File: src/rtl/uart_pkg.sv
// Shared types and constants for the UART receive/transmit blocks.
package uart_pkg;

   typedef enum logic [2:0] {IDLE, START, DATA, PARITY, STOP} rx_state_e;

   localparam int UART_DATA_BITS         = 8;
   localparam int UART_CLKS_PER_BIT_DFLT = 48;

   // [8] = error flag, [7:0] = received byte
   typedef logic [8:0] uart_rx_word_t;

endpackage

File: src/rtl/uart_sync2.sv
// Two-flop synchroniser for an asynchronous, idle-high input.
module uart_sync2 (
   input  logic Clk,
   input  logic Rstn,
   input  logic d,
   output logic q
);

   logic meta;

   always_ff @(posedge Clk or negedge Rstn) begin
      if (!Rstn) begin
         meta <= 1'b1;
         q    <= 1'b1;
      end else begin
         meta <= d;
         q    <= meta;
      end
   end

endmodule

File: src/rtl/uart_rx_deser.sv
// UART receiver: start/8 data/optional parity/stop, mid-bit sampling by cycle count.
module uart_rx_deser
   import uart_pkg::*;
#(
   parameter int CLKS_PER_BIT = UART_CLKS_PER_BIT_DFLT,
   parameter int PARITY_EN    = 1,
   parameter int PARITY_ODD   = 0
) (
   input  logic          Clk,
   input  logic          Rstn,
   input  logic          SerDataIn,
   output uart_rx_word_t PalDataOut,
   output logic          PalDataOutValid
);

   localparam int CNT_W = $clog2(CLKS_PER_BIT);
   localparam logic [CNT_W-1:0] MID_CNT  = CNT_W'(CLKS_PER_BIT / 2 - 1);
   localparam logic [CNT_W-1:0] FULL_CNT = CNT_W'(CLKS_PER_BIT - 1);

   rx_state_e                 state, stateNxt;
   logic                      rxS, rxPrev;
   logic [CNT_W-1:0]          bitCnt;
   logic [2:0]                idx;
   logic [UART_DATA_BITS-1:0] shreg;
   logic                      parErr, frmErr, stopDone;
   logic                      bitDone;

   uart_sync2 uSync (
      .Clk  (Clk),
      .Rstn (Rstn),
      .d    (SerDataIn),
      .q    (rxS)
   );

   // START samples half a bit in; every later sample is one full bit after the previous.
   always_comb begin
      bitDone = 1'b0;
      if (state == START)     bitDone = (bitCnt == MID_CNT);
      else if (state != IDLE) bitDone = (bitCnt == FULL_CNT);
   end

   always_ff @(posedge Clk or negedge Rstn) begin
      if (!Rstn) state <= IDLE;
      else       state <= stateNxt;
   end

   always_comb begin
      stateNxt = state;
      case (state)
         IDLE:    if (rxPrev && !rxS) stateNxt = START;
         START:   if (bitDone) stateNxt = rxS ? IDLE : DATA;
         DATA:    if (bitDone && idx == 3'd7) stateNxt = (PARITY_EN != 0) ? PARITY : STOP;
         PARITY:  if (bitDone) stateNxt = STOP;
         // Leave at the stop mid-point so an immediately following start edge is seen.
         STOP:    if (bitDone) stateNxt = IDLE;
         default: stateNxt = IDLE;
      endcase
   end

   always_ff @(posedge Clk or negedge Rstn) begin
      if (!Rstn) begin
         rxPrev <= 1'b1;
         bitCnt <= '0;
         idx    <= '0;
         shreg  <= '0;
         parErr <= 1'b0;
         frmErr <= 1'b0;
      end else begin
         rxPrev <= rxS;

         if (stateNxt != state || bitDone) bitCnt <= '0;
         else if (state != IDLE)           bitCnt <= bitCnt + 1'b1;

         if (state == START) begin
            idx    <= '0;
            parErr <= 1'b0;
         end

         if (state == DATA && bitDone) begin
            shreg[idx] <= rxS;
            idx        <= idx + 3'd1;
         end

         if (state == PARITY && bitDone)
            parErr <= (^shreg) ^ rxS ^ 1'(PARITY_ODD);

         if (state == STOP && bitDone)
            frmErr <= ~rxS;
      end
   end

   always_ff @(posedge Clk or negedge Rstn) begin
      if (!Rstn) begin
         stopDone        <= 1'b0;
         PalDataOut      <= '0;
         PalDataOutValid <= 1'b0;
      end else begin
         stopDone        <= (state == STOP) && bitDone;
         PalDataOutValid <= stopDone;
         if (stopDone)
            PalDataOut <= {parErr | frmErr, shreg};
      end
   end

endmodule

File: config.mk
export PLATFORM = asap7
export DESIGN_NAME = uart_rx_deser
export DESIGN_NICKNAME = d
export VERILOG_FILES = /design/src/rtl/uart_pkg.sv /design/src/rtl/uart_sync2.sv /design/src/rtl/uart_rx_deser.sv
export SDC_FILE = /design/constraint.sdc
export NUM_CORES = 1
export LEC_CHECK = 0
export ABC_CLOCK_PERIOD_IN_PS = 530
export BUFFER_PORTS_ARGS = -buffer_cell BUFx2_ASAP7_75t_R
export CAP_MARGIN = 10
export CORE_UTILIZATION = 57
export CORNER = TC
export CTS_BUF_LIST = BUFx8_ASAP7_75t_R
export CTS_CLUSTER_SIZE = 30
export DETAILED_ROUTE_END_ITERATION = 7
export PLACE_DENSITY = 0.77
export SYNTH_ARGS = -nofsm -noshare
export SYNTH_HDL_FRONTEND = slang
export SYNTH_SLANG_ARGS = --single-unit
File: constraint.sdc
# times in ps, capacitances in fF
create_clock -name Clk -period 530 [get_ports Clk]
set_input_delay 106 -clock Clk [delete_from_list [all_inputs] [get_ports Clk]]
set_output_delay 106 -clock Clk [all_outputs]
set_load 5 [all_outputs]
File: asap7_excerpts/config.mk
# Excerpt of asap7/config.mk
# The design's config.mk overrides what is set with ?=.
export DONT_USE_CELLS          = *x1p*_ASAP7* *xp*_ASAP7*
export DONT_USE_CELLS          += SDF* ICG*
export MIN_ROUTING_LAYER       ?= M2
export MIN_CLK_ROUTING_LAYER   ?= M4
export MAX_ROUTING_LAYER       ?= M7
File: asap7_excerpts/tech.lef
# Excerpt of asap7/lef/asap7_tech_1x_201209.lef
LAYER M2
  TYPE ROUTING ;
  DIRECTION HORIZONTAL ;
  WIDTH 0.018 ;
  PITCH 0.045 0.036 ;
END M2
LAYER M3
  TYPE ROUTING ;
  DIRECTION VERTICAL ;
  PITCH 0.036 ;
  WIDTH 0.018 ;
END M3
LAYER M4
  TYPE ROUTING ;
  DIRECTION HORIZONTAL ;
  PITCH 0.048 ;
  WIDTH 0.024 ;
END M4
LAYER M5
  TYPE ROUTING ;
  DIRECTION VERTICAL ;
  PITCH 0.048 ;
  WIDTH 0.024 ;
END M5
LAYER M6
  TYPE ROUTING ;
  DIRECTION HORIZONTAL ;
  PITCH 0.064 ;
  WIDTH 0.032 ;
END M6
LAYER M7
  TYPE ROUTING ;
  DIRECTION VERTICAL ;
  PITCH 0.064 ;
  WIDTH 0.032 ;
  TYPE ROUTING ;
  DIRECTION VERTICAL ;
END M7
# Excerpt of asap7/lef/asap7sc7p5t_28_R_1x_220121a.lef
SITE asap7sc7p5t
  CLASS CORE ;
  SIZE 0.054 BY 0.270 ;
END asap7sc7p5t
File: asap7_excerpts/setRC.tcl
# Excerpt of asap7/setRC.tcl
# Resistance in kohm and capacitance in fF, per um of wire. Final timing uses extracted values instead.
set_layer_rc -layer M2 -resistance 4.62311E-02 -capacitance 1.84542E-01
set_layer_rc -layer M3 -resistance 3.63251E-02 -capacitance 1.53955E-01
set_layer_rc -layer M4 -resistance 2.03083E-02 -capacitance 1.89434E-01
set_layer_rc -layer M5 -resistance 1.93005E-02 -capacitance 1.71593E-01
set_layer_rc -layer M6 -resistance 1.18619E-02 -capacitance 1.76146E-01
set_layer_rc -layer M7 -resistance 1.25311E-02 -capacitance 1.47030E-01
set_wire_rc -signal -resistance 3.23151E-02 -capacitance 1.73323E-01
set_wire_rc -clock -resistance 5.13971E-02 -capacitance 1.44549E-01
File: asap7_excerpts/cells.lib
/* Parts of the Liberty data used for synthesis and timing (excerpt, values as in the source). It
   holds, for a selection of cell families, the type with the most total area after synthesis (run
   1). Some cells of the worst setup path after layout (run 1) are included. Delay tables are given
   for some arcs of that path. Where several tables fit an arc's edges, the slowest sets its delay;
   tables that set no delay on this path are left out. The other tables are samples, cut to their
   first index points. All files have the units and conditions of the first. Everything else is left
   out. */
/* asap7/lib/NLDM/asap7sc7p5t_AO_RVT_TT_nldm_211120.lib.gz */
library (asap7sc7p5t_AO_RVT_TT_nldm_211120) {
  delay_model : table_lookup;
  capacitive_load_unit (1,ff);
  leakage_power_unit : "1pW";
  time_unit : "1ps";
  voltage_unit : "1V";
  nom_temperature : 25;
  nom_voltage : 0.7;
  operating_conditions (PVT_0P7V_25C) {
    process : 1;
    temperature : 25;
    voltage : 0.7;
  }
  lu_table_template (delay_template_7x7_x1) {
    variable_1 : input_net_transition;
    variable_2 : total_output_net_capacitance;
  }
  cell (AO221x1_ASAP7_75t_R) {
    area : 0.1458;
    pin (Y) {
      direction : output;
      function : "(A1 * A2) + (B1 * B2) + (C)";
      max_capacitance : 46.08;
      timing () {
        related_pin : "C";
        timing_sense : positive_unate;
        timing_type : combinational;
        when : "(A1 * !A2 * !B1 * !B2)";
        cell_rise (delay_template_7x7_x1) {
          index_1 ("5, 10, 20, 40, 80, 160, 320");
          index_2 ("0.72, 1.44, 2.88, 5.76, 11.52, 23.04, 46.08");
          values ( \
            "17.7606, 21.0098, 26.9605, 38.4528, 61.2283, 106.649, 197.398", \
            "19.5392, 22.7839, 28.7486, 40.2784, 63.0087, 108.433, 199.176", \
            "22.9005, 26.1287, 32.0901, 43.6086, 66.3974, 111.837, 202.594", \
            "28.5142, 31.8007, 37.8167, 49.3475, 72.1611, 117.6, 208.366", \
            "36.2168, 39.6353, 45.7017, 57.277, 80.1444, 125.644, 216.389", \
            "46.5905, 50.2392, 56.4637, 68.0518, 90.8561, 136.501, 227.264", \
            "60.1638, 64.3535, 70.9533, 82.5993, 105.532, 150.936, 242.145" \
          );
        }
      }
    }
    pin (A1) {
      direction : input;
      capacitance : 0.47191;
      rise_capacitance : 0.464921;
      fall_capacitance : 0.47191;
    }
    pin (A2) {
      direction : input;
      capacitance : 0.437606;
      rise_capacitance : 0.435392;
      fall_capacitance : 0.437606;
    }
    pin (B1) {
      direction : input;
      capacitance : 0.517836;
      rise_capacitance : 0.517645;
      fall_capacitance : 0.517836;
    }
    pin (B2) {
      direction : input;
      capacitance : 0.484954;
      rise_capacitance : 0.484954;
      fall_capacitance : 0.479405;
    }
    pin (C) {
      direction : input;
      capacitance : 0.481658;
      rise_capacitance : 0.475252;
      fall_capacitance : 0.481658;
    }
  }
  cell (AOI21x1_ASAP7_75t_R) {
    area : 0.11664;
    leakage_power () {
      value : 126.959;
    }
    pin (Y) {
      direction : output;
      function : "(!A1 * !B) + (!A2 * !B)";
      max_capacitance : 23.04;
    }
    pin (A1) {
      direction : input;
      capacitance : 1.11252;
      rise_capacitance : 1.09883;
      fall_capacitance : 1.11252;
    }
    pin (A2) {
      direction : input;
      capacitance : 0.963289;
      rise_capacitance : 0.963289;
      fall_capacitance : 0.962465;
    }
    pin (B) {
      direction : input;
      capacitance : 1.13437;
      rise_capacitance : 1.13437;
      fall_capacitance : 1.1324;
    }
  }
}
/* asap7/lib/NLDM/asap7sc7p5t_OA_RVT_TT_nldm_211120.lib.gz */
library (asap7sc7p5t_OA_RVT_TT_nldm_211120) {
  cell (OA21x2_ASAP7_75t_R) {
    area : 0.10206;
    leakage_power () {
      value : 177.822;
    }
    pin (Y) {
      direction : output;
      function : "(A1 * B) + (A2 * B)";
      max_capacitance : 92.16;
    }
    pin (A1) {
      direction : input;
      capacitance : 0.554684;
      rise_capacitance : 0.547145;
      fall_capacitance : 0.554684;
    }
    pin (A2) {
      direction : input;
      capacitance : 0.584891;
      rise_capacitance : 0.583924;
      fall_capacitance : 0.584891;
    }
    pin (B) {
      direction : input;
      capacitance : 0.572654;
      rise_capacitance : 0.572654;
      fall_capacitance : 0.565111;
    }
  }
}
/* asap7/lib/NLDM/asap7sc7p5t_SEQ_RVT_TT_nldm_220123.lib */
library (asap7sc7p5t_SEQ_RVT_TT_nldm_220123) {
  lu_table_template (delay_template_7x7) {
    variable_1 : input_net_transition;
    variable_2 : total_output_net_capacitance;
  }
  power_lut_template (passive_power_template_7x1) {
    variable_1 : input_transition_time;
  }
  cell (DFFASRHQNx1_ASAP7_75t_R) {
    area : 0.37908;
    leakage_power () {
      value : 288.555;
    }
    pin (QN) {
      direction : output;
      function : "IQN";
      max_capacitance : 46.08;
      timing () {
        related_pin : "CLK";
        timing_sense : non_unate;
        timing_type : rising_edge;
        cell_fall (delay_template_7x7) {
          index_1 ("5, 10, 20, 40, 80, 160, 320");
          index_2 ("0.72, 1.44, 2.88, 5.76, 11.52, 23.04, 46.08");
          values ( \
            "52.3163, 58.133, 67.2161, 80.6453, 102.26, 141.037, 216.121", \
            "54.0278, 59.8579, 68.9454, 82.3745, 103.994, 142.767, 217.848", \
            "57.3852, 63.2169, 72.3062, 85.7377, 107.359, 146.133, 221.215", \
            "63.0432, 68.8819, 77.9739, 91.4094, 113.046, 151.79, 226.828", \
            "71.2421, 77.1001, 86.1947, 99.6339, 121.274, 160.028, 235.072", \
            "82.509, 88.3227, 97.4044, 110.844, 132.466, 171.227, 246.26", \
            "97.6352, 103.419, 112.47, 125.896, 147.549, 186.348, 261.403" \
          );
        }
      }
    }
    pin (CLK) {
      direction : input;
      capacitance : 0.462899;
      rise_capacitance : 0.462899;
      fall_capacitance : 0.461096;
      internal_power () {
        when : "(!D * !RESETN * !SETN * !QN)";
        rise_power (passive_power_template_7x1) {
          index_1 ("5, 10");
          values ( \
            "0.267014, 0.264108" \
          );
        }
      }
    }
    pin (D) {
      direction : input;
      capacitance : 0.561679;
      rise_capacitance : 0.561679;
      fall_capacitance : 0.558755;
    }
    pin (RESETN) {
      direction : input;
      capacitance : 0.73979;
      rise_capacitance : 0.73979;
      fall_capacitance : 0.737324;
    }
    pin (SETN) {
      direction : input;
      capacitance : 1.07945;
      rise_capacitance : 1.07724;
      fall_capacitance : 1.07945;
    }
    ff (IQN,IQNN) {
      clear : "!SETN";
      clocked_on : "CLK";
      next_state : "!D";
      preset : "!RESETN";
    }
  }
}
/* asap7/lib/NLDM/asap7sc7p5t_SIMPLE_RVT_TT_nldm_211120.lib.gz */
library (asap7sc7p5t_SIMPLE_RVT_TT_nldm_211120) {
  lu_table_template (delay_template_7x7_x1) {
    variable_1 : input_net_transition;
    variable_2 : total_output_net_capacitance;
  }
  cell (AND3x1_ASAP7_75t_R) {
    area : 0.08748;
    leakage_power () {
      value : 100.76;
    }
    pin (Y) {
      direction : output;
      function : "(A * B * C)";
      max_capacitance : 46.08;
      timing () {
        related_pin : "C";
        timing_sense : positive_unate;
        timing_type : combinational;
        cell_rise (delay_template_7x7_x1) {
          index_1 ("5, 10, 20, 40, 80, 160, 320");
          index_2 ("0.72, 1.44, 2.88, 5.76, 11.52, 23.04, 46.08");
          values ( \
            "23.3016, 27.0503, 33.5195, 45.324, 68.1895, 113.614, 204.341", \
            "24.2844, 28.0267, 34.4878, 46.3021, 69.1707, 114.61, 205.326", \
            "26.0358, 29.7683, 36.2138, 48.0218, 70.8849, 116.319, 207.043", \
            "28.9377, 32.7618, 39.3041, 51.1692, 74.0579, 119.489, 210.214", \
            "33.3822, 37.2865, 43.9505, 56.0574, 79.0223, 124.483, 215.224", \
            "39.6781, 43.7865, 50.6245, 62.7533, 85.8418, 131.498, 222.377", \
            "48.1156, 52.6303, 59.9047, 72.4038, 95.6326, 141.312, 232.267" \
          );
        }
      }
    }
    pin (A) {
      direction : input;
      capacitance : 0.589755;
      rise_capacitance : 0.589102;
      fall_capacitance : 0.589755;
    }
    pin (B) {
      direction : input;
      capacitance : 0.553015;
      rise_capacitance : 0.553015;
      fall_capacitance : 0.541101;
    }
    pin (C) {
      direction : input;
      capacitance : 0.55229;
      rise_capacitance : 0.55229;
      fall_capacitance : 0.539277;
    }
  }
}
# [The excerpt's cells in the synthesized netlist (run 1)]
[synth_cell_usage] lib_cell="DFFASRHQNx1" count=36 total_area_um2=13.647
[synth_cell_usage] lib_cell="AOI21x1" count=11 total_area_um2=1.283
[synth_cell_usage] lib_cell="OA21x2" count=12 total_area_um2=1.225
[synth_cell_usage] lib_cell="AND3x1" count=13 total_area_um2=1.137
[synth_cell_usage] lib_cell="AO221x1" count=2 total_area_um2=0.292
[synth_cell_usage] lib_cell="types not in the excerpt (22)" count=103 total_area_um2=9.273
[synth_cell_usage] lib_cell="total" count=177 total_area_um2=26.856

# [Slew, load and delay along the final worst setup path (run 1)]
# With extracted wires. A load is pins plus wire; the timer also models wire resistance, so a delay can differ from the table's value at that load.
[layout_path_start] kind="register to register" launch_clock_arrival_ps=46.7
[layout_arcs] lib_cell="DFFASRHQNx1" arc="CLK -> QN" edges="rise -> fall" input_wire_delay_ps=0.0 input_transition_ps=14.7 output_load_fF=8.91 arc_delay_ps=95.0 out_arrival_ps=141.7
[layout_arcs] lib_cell="AND2x2" arc="B -> Y" edges="fall -> fall" input_wire_delay_ps=1.2 input_transition_ps=80.9 output_load_fF=0.62 arc_delay_ps=38.1 out_arrival_ps=181.0
[layout_arcs] lib_cell="OR4x1" arc="D -> Y" edges="fall -> fall" input_wire_delay_ps=0.0 input_transition_ps=10.1 output_load_fF=3.78 arc_delay_ps=51.6 out_arrival_ps=232.7
[layout_arcs] lib_cell="AOI21x1" arc="A2 -> Y" edges="fall -> rise" input_wire_delay_ps=0.4 input_transition_ps=36.4 output_load_fF=10.50 arc_delay_ps=56.3 out_arrival_ps=289.3
[layout_arcs] lib_cell="AND3x1" arc="C -> Y" edges="rise -> rise" input_wire_delay_ps=1.0 input_transition_ps=100.9 output_load_fF=0.83 arc_delay_ps=35.6 out_arrival_ps=325.9
[layout_arcs] lib_cell="AO221x1" arc="C -> Y" edges="rise -> rise" input_wire_delay_ps=0.1 input_transition_ps=15.0 output_load_fF=0.66 arc_delay_ps=20.9 out_arrival_ps=346.9
[layout_path_end] t_arrival_ps=347.0 t_required_ps=559.5 path_slack_ps=212.5

==> summary.md, run 1 <==
| Metric | Value |
|---|---|
| Routed vias/inst | `6.23` |
| Die H | `approximately 8.9 um` |
| Nature of the critical path endpoint | `flop` |
| Crit-path max FO | `14` |
| Slew Viols, Final | `0` |
| Sequential area share after synthesis | `0.508` |
| Largest area contributor in the netlist | `DFFASRHQNx1` |
| Global route overflow | `0` |
| Worst path required time | `559 ps` |
| Wire length on M2 | `approximately 150 um` |
| Hold Violations, Final | `0` |
| Fmax | `3150 MHz` |
| DRT antenna net count | `0` |
| Post-CTS resize count | `0` |
| Worst slack, placed | `215 ps` |
| Core Box Area | `between 40 and 50 um2` |
| Hold crit path type | `flop to flop` |
| CTS tree | `built` |
| Chip width | `8.86 um` |
| H-tree levels | `2` |
| Final net count | `between 200 and 250` |
| CTS root buf | `BUFx8` |
| Fillers | `237` |
| Routed via count | `1713` |
| Vias in the first global route | `1584` |
| Row cnt | `25` |
| Main combinational cell family by area after synthesis | `simple AND/OR/NAND/NOR gates` |
| Avg WL per Cell | `1.48 um` |
| Crit share post-route | `0.599` |
| Area growth, synth to finish | `15.9%` |
| IO Port Bufs | `12` |
| Flops & latches, synth | `36` |
| DR DRC count | `0` |
| GRT Overall Usage | `0.0709` |
| Tmin final | `~320 ps` |
| Leakage Power | `~0.022 uW` |
| Worst relative slew slack | `0.488` |
| Adder-Cell Fraction of Synth Area | `0` |
| Crit path launch type | `flop` |
| Complex-gate fraction of the synthesized area | `0.144` |
| Detailed Route Iter0 Violations | `around 70` |
| WL final | `406 um` |
| P per Cell Area | `between 6000 and 7000 nW/um2` |
| Synthesis Warnings | `1` |
| Simple-gate share of the synthesized area | `0.219` |
| Critical path class | `flop to flop` |
| WL M4 | `41 um` |
| I/O Pins | `13` |
| First-pass GRT wire length | `713 um` |
| Commonest non-fill, non-tap cells in the layout | `DFFASRHQNx1, TIEHIx1, INVx1` |
| Largest cells by area after synthesis | `DFFASRHQNx1, AOI21x1, OA21x2` |
| Cells after Synth | `177` |
| Worst reg2reg startpoint | `state[1]` |
| Yosys top cell area share | `0.508` |
| Clock sink total | `36` |
| Clk_skew | `2.39 ps` |
| Reg clk slew, reported paths | `15 ps` |
| Diodes inserted | `0` |
| Initial Util | `0.585` |
| Maximum buffer depth of the clock tree | `2` |
| Pre-antenna DRT Iters | `2` |
| Worst R2R Setup Slack | `212 ps` |
| Final setup viols | `0` |
| Max-cap violation count | `0` |
| Cts hold-fix bufs | `0` |
| Largest net degree at the start of global routing | `37` |
| Worst-Margin Slew | `164 ps` |
| Xor and xnor area share after synthesis | `0.0597` |
| Destination of the worst hold path | `uSync.q` |
| Die footprint | `about 80 um2` |
| Routed M3 length | `210 um` |
| Setup_tns | `0 ps` |
| Status | `finished, final reports clean` |
| Synth cell types | `27` |
| RSZ-0062 raised after global routing | `no` |
| Hold Crit Depth | `1` |
| Final GP Congestion | `0.525` |
| Crit path DAT | `347 ps` |
| Hold Crit Start | `uSync.meta` |
| Top layer used by detailed routing | `M5` |
| Dpl hpwl | `between 300 and 400 um` |
| Final cell utilization of the core | `0.677` |
| Clk Latency, worst-skew pair | `between 40 and 50 ps` |
| Post-CTS setup buffer count | `0` |
| Fin worst setup slack | `212 ps` |
| R2r worst-path depth | `5` |
| Post-synthesis average cell area | `0.152 um2` |
| Mapped cell area | `26.9 um2` |
| Share of cells above drive strength 1 | `0.240` |
| TritonCTS buffer count | `5` |
| Worst VDD drop | `between 0.001 and 0.0015 V` |
| R2r endpoint | `idx[1]` |
==> how the worst max path moves through the flow <==
| stage | depth (start not counted) | endpoint | slack, ps | start |
|---|---|---|---|---|
| 2_1_floorplan | 5 | shreg[4] | 252 | bitCnt[0] |
| 3_3_place_gp | 5 | idx[1] | 225 | state[1] |
| 3_5_place_dp | 5 | idx[1] | 215 | state[1] |
| 6_report | 5 | idx[1] | 212 | state[1] |
| 5_1_grt | 5 | idx[1] | 204 | state[1] |
| 4_1_cts | 5 | idx[1] | 216 | state[1] |
==> final cells by class <==
type / count / area (um2) / share of cell area
sequential: 36 / 13.6 / 0.439
multi-input combinational: 107 / 11.4 / 0.366
tie: 36 / 1.57 / 0.0506
tap: 50 / 1.46 / 0.0469
inverter: 26 / 1.14 / 0.0366
clock buffer: 5 / 0.875 / 0.0281
timing repair buffer: 12 / 0.875 / 0.0281
clock inverter: 3 / 0.175 / 0.00562
==> flip-flops by register name (all words and copies together), names as in the netlist <==
signal / count
frmErr: 1
idx: 3
bitCnt: 6
parErr: 1
shreg: 8
PalDataOutValid: 1
uSync.q: 1
PalDataOut: 9
rxPrev: 1
state: 3
stopDone: 1
uSync.meta: 1
==> metal layers <==
layer,track usage,vias to the layer above
M3,0.142,109
M1,-,650
M2,0.161,942
M4,0.0233,12
M6,0,0
M5,0.0205,0
M7,0,-
==> cells in the mapped netlist <==
cell type    number
DFFASRHQNx1      36
AND5x1            3
NAND2x1          13
OAI21x1           2
AND2x2            7
OR2x2             2
TIEHIx1           1
XNOR2x2           7
OR5x1             2
AND4x1            1
BUFx2             5
OR4x1             8
OR3x2             1
AO22x1            1
AO21x2            1
OA21x2           12
NOR2x1            4
AOI21x1          11
BUFx6f            2
AND5x2            1
AND3x1           13
NAND2x2           1
XOR2x2            3
AO21x1            7
OR3x1             5
INVx1            26
AO221x1           2
==> power by group <==
| group | leakage (uW) | internal [uW] | switching, uW |
|---|---|---|---|
| Sequential | 0.00543 | 66.2 | 13.8 |
| Clock | 0.00135 | 33.6 | 27.9 |
| Combinational | 0.0152 | 27.1 | 26.1 |
| Total | 0.0220 | 127 | 67.8 |
==> per-stage QoR <==
| stage | cells | hold WS (ps) | power [uW] | instance area, um2 |
|---|---|---|---|---|
| 4_1_cts | 275 | 49.1 | 195 | 31.1 |
| 5_1_grt | 275 | 50.3 | 202 | 31.1 |
| 3_3_place_gp | 267 | 48.2 | 132 | 30.1 |
| 3_5_place_dp | 267 | 49.3 | 134 | 30.1 |
| 2_1_floorplan | 212 | 46.6 | 129 | 28.4 |
| 6_report | 275 | 49.8 | 195 | 31.1 |
==> kinds of logic (layout without fill, tap and decap cells) <==
kind of cell	count (synthesis)	after routing
simple gates	61	61
compound gates	36	36
xor+xnor	10	10
flops	36	36
buf+inv	33	46
other cells	1	36
==> worst max-delay path: stages (launching register included) <==
cell and delay [ps]:
DFFASRHQNx1 95, AND2x2 38, OR4x1 52, AOI21x1 56, AND3x1 36, AO221x1 21
Note: power is estimated with default switching activity, not from simulation.
==> inputs of run 2 (changes only) <==
Settings changed: ABC_CLOCK_PERIOD_IN_PS 530 to 330.
Clock period 530 ps to 330 ps, I/O delays scaled along.
==> summary.md, run 2 (synthesis gave the netlist of run 1 again) <==
| Metric | Value |
|---|---|
| I/O Pins | `13` |
| WL final | `401 um` |
| Clock sink total | `36` |
| TritonCTS buffer count | `5` |
| Final GP Congestion | `0.531` |
| Chip width | `8.86 um` |
| Core Box Area | `45.9 um2` |
| Setup_tns | `0 ps` |
| Routed via count | `1725` |
| CTS tree | `built` |
| Cts hold-fix bufs | `0` |
| Final setup viols | `0` |
| Hold Violations, Final | `0` |
| Row cnt | `25` |
| First-pass GRT wire length | `approximately 710 um` |
| Reg clk slew, reported paths | `14 ps` |
| Area growth, synth to finish | `17.3%` |
| Clk Latency, worst-skew pair | `47 ps` |
| Hold Slack | `20.1 ps` |
| CP top delay family | `simple AND/OR/NAND/NOR gates` |
| Buffers & Inverters on Critical Path | `0` |
| Maximum buffer depth of the clock tree | `2` |
| Worst relative slew slack | `0.544` |
| Critical path class | `flop to flop` |
| Largest net degree at the start of global routing | `20` |
| Fillers | `218` |
| Post-route design area | `31.5 um2` |
| DP Area | `30.3 um2` |
| Post-route total power | `323 uW` |
| Max-cap violation count | `0` |
| Crit path launch type | `flop` |
| Final net count | `between 200 and 250` |
| Diodes inserted | `0` |
| Worst-Margin Slew | `146 ps` |
| Worst path required time | `359 ps` |
| GRT Overall Usage | `0.0706` |
| Detailed Route Iter0 Violations | `109` |
| Hold crit path type | `primary input to flop` |
| IO Port Bufs | `12` |
| Crit-path max FO | `14` |
| Commonest non-fill, non-tap cells in the layout | `DFFASRHQNx1, TIEHIx1, INVx1` |
| DR DRC count | `0` |
| Slew Viols, Final | `0` |
| Die H | `slightly below 9 um` |
| Leakage Power | `0.0225 uW` |
| Largest Register | `PalDataOut` |
| Crit share post-route | `0.901` |
| Vias in the first global route | `1622` |
| Routed vias/inst | `6.21` |
| RSZ-0062 raised after global routing | `no` |
| Fmax | `3360 MHz` |
| H-tree levels | `2` |
| Global route overflow | `0` |
| Share of cells above drive strength 1 | `0.254` |
| P per Cell Area | `10300 nW/um2` |
| CTS root buf | `BUFx8` |
| DRT antenna net count | `0` |
| CP peak stage delay | `73 ps` |
| Die footprint | `78.6 um2` |
| Post-CTS setup buffer count | `0` |
| Worst VDD drop | `about 0.0023 V` |
| Pre-antenna DRT Iters | `2` |
| Crit path DAT | `327 ps` |
| Clk_skew | `2.07 ps` |
| Nature of the critical path endpoint | `flop` |
| CP max-delay cell | `DFFASRHQNx1` |
| Avg WL per Cell | `1.44 um` |
| Top flop regs | `PalDataOut: 9 flops, shreg: 8 flops, bitCnt: 6 flops` |
| Dpl hpwl | `293 um` |
| Crit-path cells | `OR3x2 -> OR4x1 -> AOI21x1 -> AND3x1 -> AO221x1` |
| Initial Util | `0.585` |
| Status | `finished, final reports clean` |
| Max reg flops | `9` |
| Post-CTS resize count | `0` |
| Tmin final | `297 ps` |
-- run 2: per-layer routing --
metal  wire [um]  vias up  track usage
M7             0        -            0
M6             0        0            0
M5             8        0       0.0216
M4            38       10       0.0270
M3           203       87        0.140
M2           151      972        0.157
M1             -      656            -
-- run 2: power by group --
part           internal [uW]  total [uW]  switching, uW
Combinational           45.8        91.9           46.1
Clock                   63.1         107           43.9
Sequential               106         124           18.0
Total                    215         323            108
-- run 2: layout make-up --
class                           instances  area [um2]  area share
Timing Repair Buffer                   15        1.14      0.0361
Inverter                               26        1.14      0.0361
Clock inverter                          2       0.117     0.00370
Clock buffer                            6        1.05      0.0333
Tie cell                               36        1.57      0.0500
Multi-Input combinational cell        107        11.4       0.361
Tap cell                               50        1.46      0.0463
Sequential cell                        36        13.6       0.433
-- run 2: final timing paths --
check	from	endpoint	slack, ps	cells after the start
min reg2reg	uSync.meta	uSync.q	48	1
min	SerDataIn	uSync.meta	20	1
min in group asynchronous	Rstn	frmErr	28	1
max	bitCnt[0]	idx[1]	33	5
max in group asynchronous	Rstn	shreg[1]	226	2
max reg2reg	bitCnt[0]	idx[1]	33	5
-- run 2: through the flow --
stage,std cells,setup slack [ps],utilization
5_1_grt,278,23.6,0.686
6_report,278,32.6,0.686
3_3_place_gp,270,38.7,0.660
2_1_floorplan,212,52.4,-
4_1_cts,278,33.6,0.686
3_5_place_dp,270,34.6,0.660
==> inputs of run 3 (changes only) <==
Settings changed: ABC_CLOCK_PERIOD_IN_PS 330 to 300, SYNTH_HIERARCHICAL set to 1, SYNTH_MINIMUM_KEEP_SIZE set to 0.
Clock period 330 ps to 300 ps, I/O delays scaled along.
==> summary.md, run 3 <==
| Metric | Value |
|---|---|
| Chip width | `8.92 um` |
| Synthesis Warnings | `33` |
| Tmin final | `287 ps` |
| Largest net degree at the start of global routing | `37` |
| Max reg flops | `9` |
| Clk Latency, worst-skew pair | `47 ps` |
| Hold crit path type | `primary input to flop` |
| Detailed Route Iter0 Violations | `39` |
| Worst R2R Setup Slack | `13 ps` |
| Largest Register | `PalDataOut` |
| Post-CTS resize count | `0` |
| Initial Util | `0.590` |
| Global route overflow | `0` |
| Area growth, synth to finish | `17.2%` |
| Mapped cell area | `27.3 um2` |
| Prevailing post-synth register cell | `DFFASRHQNx1` |
| Status | `finished, final reports clean` |
| Dpl hpwl | `320 um` |
| Sequential share of power | `0.386` |
| Worst path required time | `330 ps` |
| Clock sink total | `36` |
| Final GP Congestion | `between 0.5 and 0.6` |
| Worst relative slew slack | `0.497` |
| DR DRC count | `0` |
| Crit-path max FO | `12` |
| Commonest non-fill, non-tap cells in the layout | `DFFASRHQNx1, TIEHIx1, INVx1` |
| Clk_skew | `around 2.2 ps` |
| Main combinational cell family by area after synthesis | `simple AND/OR/NAND/NOR gates` |
| WL final | `427 um` |
| Final setup viols | `0` |
| Hold Violations, Final | `0` |
| Leakage Power | `~0.023 uW` |
| Nature of the critical path endpoint | `flop` |
| Vias in the first global route | `1647` |
| P per Cell Area | `12000 nW/um2` |
| CTS tree | `built` |
| I/O Pins | `13` |
| Routed vias/inst | `slightly above 6` |
| Worst VDD drop | `between 0.003 and 0.004 V` |
| Largest area contributor in the netlist | `DFFASRHQNx1` |
| Slew Viols, Final | `0` |
| Yosys top cell area share | `0.500` |
| GRT Overall Usage | `0.0704` |
| Worst-Margin Slew | `161 ps` |
| RSZ-0062 raised after global routing | `no` |
| TritonCTS buffer count | `5` |
| Row cnt | `25` |
| Top flop regs | `PalDataOut: 9 flops, shreg: 8 flops, bitCnt: 6 flops` |
| Most frequent cell after synthesis | `DFFASRHQNx1` |
| Combinational Power Share | `0.331` |
| Final cell utilization of the core | `0.691` |
| Setup_tns | `0 ps` |
| H-tree levels | `2` |
| Synth cell types | `30` |
| Die footprint | `79.6 um2` |
| WL M4 | `40 um` |
| Critical path class | `flop to flop` |
| Switch Pwr | `135 uW` |
| Crit path DAT | `about 320 ps` |
| Cts hold-fix bufs | `0` |
| Complex-gate fraction of the synthesized area | `0.127` |
| Hold Slack | `14.7 ps` |
| Reg clk slew, reported paths | `15 ps` |
| Die H | `8.92 um` |
| Cells after Synth | `185` |
| Maximum buffer depth of the clock tree | `2` |
| Crit path launch type | `flop` |
| Wire length on M2 | `approximately 150 um` |
| Post-synthesis average cell area | `0.148 um2` |
| Sequential area share after synthesis | `0.500` |
| Post-route total power | `383 uW` |
| Flops & latches, synth | `36` |
| Fraction of registers with async set/reset | `1.00` |
| Xor and xnor area share after synthesis | `0.0587` |
| Core Box Area | `46.3 um2` |
| Routed M3 length | `225 um` |
| Post-synth top cells | `DFFASRHQNx1, INVx1, OA21x2` |
| First-pass GRT wire length | `721 um` |
| Crit share post-route | `0.956` |
| Cell internal pwr | `248 uW` |
| Routed via count | `1782` |
| Simple-gate share of the synthesized area | `0.233` |
| Adder-Cell Fraction of Synth Area | `0` |
| Avg WL per Cell | `1.49 um` |
| Fmax | `approximately 3500 MHz` |
| Diodes inserted | `0` |
| Share of cells above drive strength 1 | `0.263` |
| Final net count | `238` |
| Pre-antenna DRT Iters | `4` |
| Clock share of power | `0.283` |
| Post-CTS setup buffer count | `0` |
| DRT antenna net count | `0` |
| Largest cells by area after synthesis | `DFFASRHQNx1, OA21x2, XNOR2x2` |
| Max-cap violation count | `0` |
| IO Port Bufs | `12` |
| CTS root buf | `BUFx8` |
| Switching share of power | `0.352` |
[run 3: changes by cell type in the layout (fill, tap and decap cells not counted), sizes merged, moves of 3 or more]
cell,change
AND4,+6
AND3,-3
AOI21,-10
INV,+6
[run 3: final timing paths]
| check | from | to | cells after the start |
|---|---|---|---|
| max in group asynchronous | Rstn | rxPrev | 1 |
| min in group asynchronous | Rstn | PalDataOutValid | 1 |
| worst max register to register | state[1] | shreg[1] | 5 |
| worst min-delay path | SerDataIn | uSync/meta | 1 |
| worst max-delay path | state[1] | shreg[1] | 5 |
| worst min register to register | uSync/meta | uSync/q | 1 |
[run 3: power by group through the flow]
stage	clock, uW	combinational (uW)	sequential [uW]
floorplan	0	93.8	149
global placement	0	123	148
detailed placement	0	126	149
CTS	110	126	147
global route	114	131	149
finish	108	127	148
[run 3: layer usage]
metal	part of all wire	global-route usage	vias up
M1	-	-	687
M2	0.36	0.149	1000
M3	0.53	0.151	83
M4	0.094	0.0215	12
M5	0.019	0.0192	0
M6	0	0	0
M7	0	0	-
[run 3: area by class of cell]
type	count	area (um2)
inverter	31	1.44
clock buffer	5	0.875
multi-input combinational	107	11.4
tie	36	1.57
fill	245	14.3
timing repair buffer	18	1.40
sequential	36	13.6
clock inverter	3	0.175
tap	50	1.46
[run 3: through the flow]
step                instance area [um2]  cells  worst slack (ps)
global placement                   31.0    278              21.3
CTS                                32.0    286              14.9
finish                             32.0    286              13.3
global route                       32.0    286              8.25
floorplan                          28.8    219              18.5
detailed placement                 31.0    278              15.3
[run 3: kinds of logic after synthesis]
logic type	Yosys count
DFF	36
buffers and inverters	40
and+or+nand+nor	65
AOI/OAI and AO/OA	32
xor gates and xnor gates	10
other	2
[run 3: worst max-delay path, stage by stage, from the launching register on]
cell         delay [ps]
DFFASRHQNx1          72
INVx2                24
OA211x2              37
AND4x1               66
AND5x1               50
AO21x1               18
